<file path="config.mk">
export PLATFORM = asap7
export DESIGN_NAME = router_fsm_ctrl
export DESIGN_NICKNAME = d
export VERILOG_FILES = /design/src/rtl/router_fsm_ctrl.sv
export SDC_FILE = /design/constraint.sdc
export NUM_CORES = 1
export LEC_CHECK = 0
export ABC_AREA = 0
export ABC_CLOCK_PERIOD_IN_PS = 190
export BUFFER_PORTS_ARGS = -buffer_cell BUFx2_ASAP7_75t_R
export CAP_MARGIN = 20
export CORE_MARGIN = 1
export CORE_UTILIZATION = 48
export CORNER = BC
export DETAILED_ROUTE_END_ITERATION = 12
export GPL_TIMING_DRIVEN = 0
export PLACE_DENSITY = 0.85
export SLEW_MARGIN = 10
export SYNTH_ARGS = -nofsm -noshare
export SYNTH_HDL_FRONTEND = slang
export SYNTH_SLANG_ARGS = --single-unit
</file>
<file path="constraint.sdc">
# times in ps, capacitances in fF
create_clock -name clk -period 190 [get_ports clk]
set_input_delay 28.5 -clock clk [delete_from_list [all_inputs] [get_ports clk]]
set_output_delay 28.5 -clock clk [all_outputs]
set_load 1 [all_outputs]
</file>
<file path="src/rtl/router_fsm_ctrl.sv">
// Packet sequencing FSM for the 1x3 router: decodes the header address, drives the
// register-block state strobes and FIFO write enable, and handles full stalls and soft resets.
module router_fsm_ctrl #(
  parameter int              ADDR_W       = 2,
  parameter logic [ADDR_W-1:0] INVALID_ADDR = 2'b11
) (
  input  logic              clk,
  input  logic              reset,
  input  logic              pkt_valid,
  input  logic [ADDR_W-1:0] data_in,
  input  logic              fifo_full,
  input  logic              fifo_empty_0,
  input  logic              fifo_empty_1,
  input  logic              fifo_empty_2,
  input  logic              soft_reset_0,
  input  logic              soft_reset_1,
  input  logic              soft_reset_2,
  input  logic              parity_done,
  input  logic              low_pkt_valid,
  output logic              write_enb_reg,
  output logic              detect_add,
  output logic              lfd_state,
  output logic              ld_state,
  output logic              laf_state,
  output logic              full_state,
  output logic              rst_int_reg,
  output logic              busy,
  output logic [ADDR_W-1:0] dest_addr
);

  typedef enum logic [2:0] {
    DECODE_ADDRESS     = 3'd0,
    LOAD_FIRST_DATA    = 3'd1,
    LOAD_DATA          = 3'd2,
    LOAD_PARITY        = 3'd3,
    FIFO_FULL_STATE    = 3'd4,
    LOAD_AFTER_FULL    = 3'd5,
    WAIT_TILL_EMPTY    = 3'd6,
    CHECK_PARITY_ERROR = 3'd7
  } state_t;

  state_t              state, nxt;
  logic [ADDR_W-1:0]   sel_addr;
  logic                sel_empty;
  logic                sel_soft;
  logic                hdr_ok;

  // While decoding, the header byte itself selects the FIFO; afterwards the latched address does.
  assign sel_addr = (state == DECODE_ADDRESS) ? data_in : dest_addr;
  assign hdr_ok   = pkt_valid && (data_in != INVALID_ADDR);

  always_comb begin
    sel_empty = 1'b0;
    case (sel_addr)
      2'd0:    sel_empty = fifo_empty_0;
      2'd1:    sel_empty = fifo_empty_1;
      2'd2:    sel_empty = fifo_empty_2;
      default: sel_empty = 1'b0;
    endcase
  end

  always_comb begin
    sel_soft = 1'b0;
    case (dest_addr)
      2'd0:    sel_soft = soft_reset_0;
      2'd1:    sel_soft = soft_reset_1;
      2'd2:    sel_soft = soft_reset_2;
      default: sel_soft = 1'b0;
    endcase
  end

  always_comb begin
    nxt = state;
    case (state)
      DECODE_ADDRESS: begin
        if (hdr_ok) nxt = sel_empty ? LOAD_FIRST_DATA : WAIT_TILL_EMPTY;
      end
      LOAD_FIRST_DATA: nxt = LOAD_DATA;
      LOAD_DATA: begin
        if (fifo_full)       nxt = FIFO_FULL_STATE;
        else if (!pkt_valid) nxt = LOAD_PARITY;
      end
      LOAD_PARITY: nxt = CHECK_PARITY_ERROR;
      CHECK_PARITY_ERROR: nxt = fifo_full ? FIFO_FULL_STATE : DECODE_ADDRESS;
      FIFO_FULL_STATE: begin
        if (!fifo_full) nxt = LOAD_AFTER_FULL;
      end
      LOAD_AFTER_FULL: begin
        if (parity_done)        nxt = DECODE_ADDRESS;
        else if (low_pkt_valid) nxt = LOAD_PARITY;
        else                    nxt = LOAD_DATA;
      end
      WAIT_TILL_EMPTY: begin
        if (sel_empty) nxt = LOAD_FIRST_DATA;
      end
      default: nxt = DECODE_ADDRESS;
    endcase
    // A timeout on the FIFO this packet targets abandons the packet from any state.
    if (state != DECODE_ADDRESS && sel_soft) nxt = DECODE_ADDRESS;
  end

  // Outputs are registered from the next state so they track the state register exactly.
  always_ff @(posedge clk or negedge reset) begin
    if (!reset) begin
      state         <= DECODE_ADDRESS;
      dest_addr     <= '0;
      write_enb_reg <= 1'b0;
      detect_add    <= 1'b1;
      lfd_state     <= 1'b0;
      ld_state      <= 1'b0;
      laf_state     <= 1'b0;
      full_state    <= 1'b0;
      rst_int_reg   <= 1'b0;
      busy          <= 1'b0;
    end else begin
      state         <= nxt;
      if (state == DECODE_ADDRESS && hdr_ok) dest_addr <= data_in;
      write_enb_reg <= (nxt == LOAD_FIRST_DATA) || (nxt == LOAD_DATA) ||
                       (nxt == LOAD_PARITY)     || (nxt == LOAD_AFTER_FULL);
      detect_add    <= (nxt == DECODE_ADDRESS);
      lfd_state     <= (nxt == LOAD_FIRST_DATA);
      ld_state      <= (nxt == LOAD_DATA);
      laf_state     <= (nxt == LOAD_AFTER_FULL);
      full_state    <= (nxt == FIFO_FULL_STATE);
      rst_int_reg   <= (nxt == CHECK_PARITY_ERROR);
      busy          <= (nxt != DECODE_ADDRESS) && (nxt != LOAD_DATA);
    end
  end

endmodule

</file>
Yosys cells after proc, flatten, opt, wreduce, memory -nomap -nowiden
Cells that the tools add are included.

storage, ports and cells
  register bits = 13
  input bits = 14
  output and inout port bits = 10
  logic and storage cells = 56

operators by class
  equality and inequality tests = 19
  mux-type cells = 14
  reductions and logical operators = 13

operator list
  operator                                               count
  2-to-1 mux 3 bit                                       8
  one-hot mux 3 bit (8 select lines)                     1
  equality test 3 bit, second input constant             7
  equality test 3 x 2 -> 1 bit, second input constant    4
  equality test 3 x 1 -> 1 bit, second input constant    2
  logical NOT 3 bit                                      2
  one-hot mux 1 bit (3 select lines)                     2
  nonzero test 3 bit                                     2
  equality test 2 x 1 -> 1 bit, second input constant    2
  equality test 2 bit, second input constant             2
  logical AND 1 bit                                      4
  logical NOT 2 bit                                      2
  2-to-1 mux 2 bit                                       2
  logical OR 1 bit                                       3
  inequality test 3 x 2 -> 1 bit, second input constant  1
  inequality test 2 bit, second input constant           1
  2-to-1 mux 1 bit                                       1

Longest topological paths before layout
  depth in word-level cells = 12
  depth in mapped cells = 7
  depth with buffers taken out = 6

Least setup slack after synthesis
OpenSTA, ideal clock, no wires.

  kind = register to register
  start point = reg state[2]
  end point = reg laf_state
  library setup time = 14.9 ps
  arrival = 175.9 ps
  data required time = 175.1 ps
  path slack = -0.9 ps
  stages on the path, launching flop included = 8
  path buffers = 1
  period minus slack after synthesis = 190.9 ps
  cell sequence = DFFASRHQNx1 > BUFx12f > NAND3x2 > OA211x2 > AO31x2 > NAND2x2 > AO21x2 > AND4x2

on the way
  longest elaborated chain between the ends = 9
  elaborated cells on any way between the ends = 24
  classes of those cells = 10 x eq/ne; 10 x mux; 4 x reduce/logical

ends and longest elaborated chain
  element                                            RTL line  source
  start: declaration                                 42        state_t state, nxt;
  start signal: assignment                           116       state <= nxt;
  logical NOT 3 bit                                  49, 74
  2-to-1 mux 2 bit                                   49        assign sel_addr = (state == DECODE_ADDRESS) ? data_in : dest_addr;
  equality test 2 bit, or another cell as far along  54        case (sel_addr)
  one-hot mux 1 bit (3 select lines)                 54
  2-to-1 mux 3 bit (2 in a row)                      76        if (hdr_ok) nxt = sel_empty ? LOAD_FIRST_DATA : WAIT_TILL_EMPTY;
  one-hot mux 3 bit (8 select lines)                 74        case (state)
  2-to-1 mux 3 bit (*)                               99        if (state != DECODE_ADDRESS && sel_soft) nxt = DECODE_ADDRESS;
  equality test 3 bit (*)                            123       laf_state <= (nxt == LOAD_AFTER_FULL);
  end signal: assignment                             123
  end: declaration                                   24        output logic laf_state,

Every way passes the cells marked *; elsewhere a longest branch is shown, timed or not.
A chain may end at the register's enable or synchronous reset.

Final worst setup path
  start point = reg state[2]
  end point = reg rst_int_reg

on the way
  longest elaborated chain between the ends = 9
  elaborated cells on any way between the ends = 24
  classes of those cells = 10 x eq/ne; 10 x mux; 4 x reduce/logical

ends and longest elaborated chain
  element                                            RTL line  source
  logical NOT 3 bit                                  49, 74
  2-to-1 mux 2 bit                                   49
  equality test 2 bit, or another cell as far along  54
  one-hot mux 1 bit (3 select lines)                 54
  2-to-1 mux 3 bit (2 in a row)                      76
  one-hot mux 3 bit (8 select lines)                 74
  2-to-1 mux 3 bit (*)                               99
  equality test 3 bit (*)                            125       rst_int_reg <= (nxt == CHECK_PARITY_ERROR);
  end signal: assignment                             125
  end: declaration                                   26        output logic rst_int_reg,

Marked as above.

==> results.tsv <==
stage	metric	value	unit
placement	I/O Buffers	22	
floorplanning	Ports	24	
critical_path	Worst Path Max Fanout	5	
floorplanning	die width	7.152	microns
layout	Largest Register	state	
power_and_ir_drop	peak supply drop	17.18	mV
critical_path	critical path data arrival time	215	ps
cts	CTS H-tree depth	1	
critical_path	kind of critical path	register to register	
placement	Place WS	-5.704	ps
power_and_ir_drop	Pwr per Cell Area	48760	nW/um^2
synthesis	Netlist Area Pre-Place	12.74	sq um
route	final wirelength	221	microns
timing	Worst slew margin	84.92	%
synthesis	Mapped Cells	92	
layout	commonest non-fill, non-tap cell in the layout	BUFx2	
critical_path	CP Capture Type	register	
route	Via Count	922	
floorplanning	Total Die Area	51.15	sq um
cts	CTS tree	done	
layout	NumNets Final	157	
floorplanning	core box area	24.67	sq um
timing	max frequency	5073	MHz
grt	gr usage total	6.133	%
outcome	status	complete, but fails checks	
critical_path	nature of the critical path startpoint	register	
route	DRC Markers	0	
outcome	violated checks	setup timing	
cts	Sink Count	13	
route	vias per inst	5.180	
cts	CTS max path bufs	2	
hold_path	worst hold path class	primary input to asynchronous set/reset pin	
synthesis	sequential area share after synthesis	38.67	%
grt	GRT Residual Overflow	0	
route	Final ANT Viol Nets	0	
layout	design area	17.42	sq um
layout	max reg flops	3	
timing	worst setup margin	-7.109	ps
cts	CTS buffer count	3	
cts	Root Driver	BUFx2	
critical_path	required time at the worst-slack endpoint	207	ps
layout	share of post-route cells with drive strength above 1	47.89	%
layout	Largest regs	state: 3 flops, dest_addr: 2 flops	
grt	largest net degree at the start of global routing	14	
timing	Fin. Hold Viols	0	
cts	Clock Latency Late Sink	30	ps
cts	clock-pin slew on the worst setup and hold paths	18	ps
synthesis	syn avg cell area	0.1385	sq um
timing	period utilisation layout	103.7	%
placement	dpl cell area	15.92	sq um
critical_path	worst r2r path cells	7	
route	Iter 0 DRT Violations	40	
layout	most frequent cells in the layout	BUFx2 (28), INVx1 (17), DFFASRHQNx1 (13), TIEHIx1 (13), BUFx3 (9)	
layout	post-route insts no fill	178	
route	drt first pass iters	2	
grt	number of global-route vias before repair	960	
floorplanning	starting density of the core	51.66	%
critical_path	end of the worst register-to-register path	rst_int_reg	
timing	unrepaired setup endpoints after global routing	yes	
floorplanning	die height	7.152	microns
critical_path	reg-to-reg critical path startpoint	state[2]	
power_and_ir_drop	leak pwr	9.355	nW
layout	P&R area growth vs syn	36.73	%
critical_path	reg2reg setup slack	-7	ps
timing	Final Max Slew Viols	0	
timing	Setup violations, final	4	
grt	first-pass GRT wire length	406	microns
power_and_ir_drop	total power	0.0008495	W
placement	RePlAce Congestion	0.4918	
synthesis	Synth Warn #	1	
timing	Clock Skew	2.598	ps
route	DR WL/cell	1.242	microns
layout	ant diodes	0	
flow_run	max cap viols	0	
timing	measured slew at the worst slew-check pin	48.26	ps
placement	placed cells	162	
synthesis	Unique masters post-synth	30	
layout	fill count	138	
synthesis	register bit total from synthesis	13	
timing	Final min period	197.1	ps
placement	post-DP HPWL	174.8	microns
floorplanning	cell row count	18	
worst max-delay path, cell delays in order, from the launching register on:
cell	delay [ps]
DFFASRHQNx1	45
BUFx12	21
NAND3x2	9
OA211x2	29
AO31x2	19
NAND2x2	13
AO21x2	21
AND4x2	26
how the worst max path moves through the flow:
| stage | endpoint | from | cells past startpoint |
|---|---|---|---|
| 6_report | rst_int_reg | state[2] | 7 |
| 3_3_place_gp | rst_int_reg | state[2] | 7 |
| 2_1_floorplan | laf_state | state[2] | 7 |
| 3_5_place_dp | rst_int_reg | state[2] | 7 |
| 4_1_cts | rst_int_reg | state[2] | 7 |
| 5_1_grt | rst_int_reg | state[2] | 7 |
cells by family after synthesis:
kind of cell / Yosys count / synth area share [%]
fa+ha+maj: 1 / 1.030
buf+inv: 23 / 13.04
other cells: 1 / 0.3432
simple gates: 31 / 25.63
flops: 13 / 38.67
compound gates: 23 / 21.28
through the flow:
step | TNS [ps] | utilization [%] | hold WS (ps)
after detailed placement | -13.34 | 64.54 | 32.95
after global routing | -51.74 | 70.63 | 11.22
after CTS | -19.28 | 70.27 | 10.63
after floorplan | 0 | - | 2.708
final | -22.42 | 70.63 | 10.06
after global placement | -16.17 | 64.54 | 32.67
Yosys cell counts:
| cell | n | area share (%) |
|---|---|---|
| OAI21x1 | 4 | 3.7 |
| AND2x2 | 5 | 3.4 |
| NAND2x2 | 1 | 1.1 |
| AO32x1 | 1 | 0.92 |
| AND4x2 | 2 | 1.8 |
| BUFx6f | 4 | 4.6 |
| NAND3x2 | 1 | 2.3 |
| MAJx2 | 1 | 1.0 |
| AO21x1 | 7 | 4.8 |
| OA211x2 | 1 | 0.92 |
| DFFASRHQNx1 | 13 | 39 |
| AND4x1 | 1 | 0.80 |
| TIEHIx1 | 1 | 0.34 |
| AND3x1 | 4 | 2.7 |
| NOR2x1 | 4 | 2.7 |
| INVx1 | 17 | 5.8 |
| BUFx2 | 1 | 0.57 |
| AO22x1 | 3 | 3.1 |
| NAND2x1 | 5 | 3.4 |
| OR3x2 | 1 | 0.80 |
| BUFx12f | 1 | 2.1 |
| NOR3x1 | 1 | 1.3 |
| AND2x4 | 1 | 1.1 |
| OR3x1 | 2 | 1.4 |
| AO31x2 | 2 | 3.7 |
| AND3x2 | 2 | 1.6 |
| OA21x2 | 2 | 1.6 |
| AO21x2 | 1 | 0.80 |
| AOI21x1 | 2 | 1.8 |
| OR3x4 | 1 | 1.0 |
area by class of cell:
cell class                 instances  area (sq um)  area share (%)
multi-input combinational         55         6.197           35.56
sequential                        13         4.928           28.28
timing repair buffer              34         2.756           15.82
tap                               36         1.050           6.025
buffer                             6        0.8894           5.105
inverter                          17        0.7436           4.268
tie                               13        0.5686           3.264
clock buffer                       4        0.2916           1.674
layer usage:
layer	routed length (microns)	up-vias	share of wire (%)	track usage, %
M6	0	0	0	0
M7	0	-	0	0
M1	-	387	-	-
M5	10	0	4.5	2.874
M3	114	45	52	13.02
M2	77	480	35	12.48
M4	18	10	8.1	1.489
what timing repair did:
item	in CTS	in global routing
hold buffers	1	0
endpoints found under the hold margin	3	0
pin swaps	5	4
setup endpoints to repair	5	8
resized for setup	4	0
setup buffers	10	1
report_power, final:
| group | leakage [nW] | internal [W] | switching [W] |
|---|---|---|---|
| Combinational | 7.74 | 0.000332 | 0.000278 |
| Clock | 0.174 | 0.0000280 | 0.0000317 |
| Sequential | 1.44 | 0.000160 | 0.0000203 |
| Total | 9.35 | 0.000520 | 0.000329 |
Note: power is estimated with default switching activity, not from simulation.
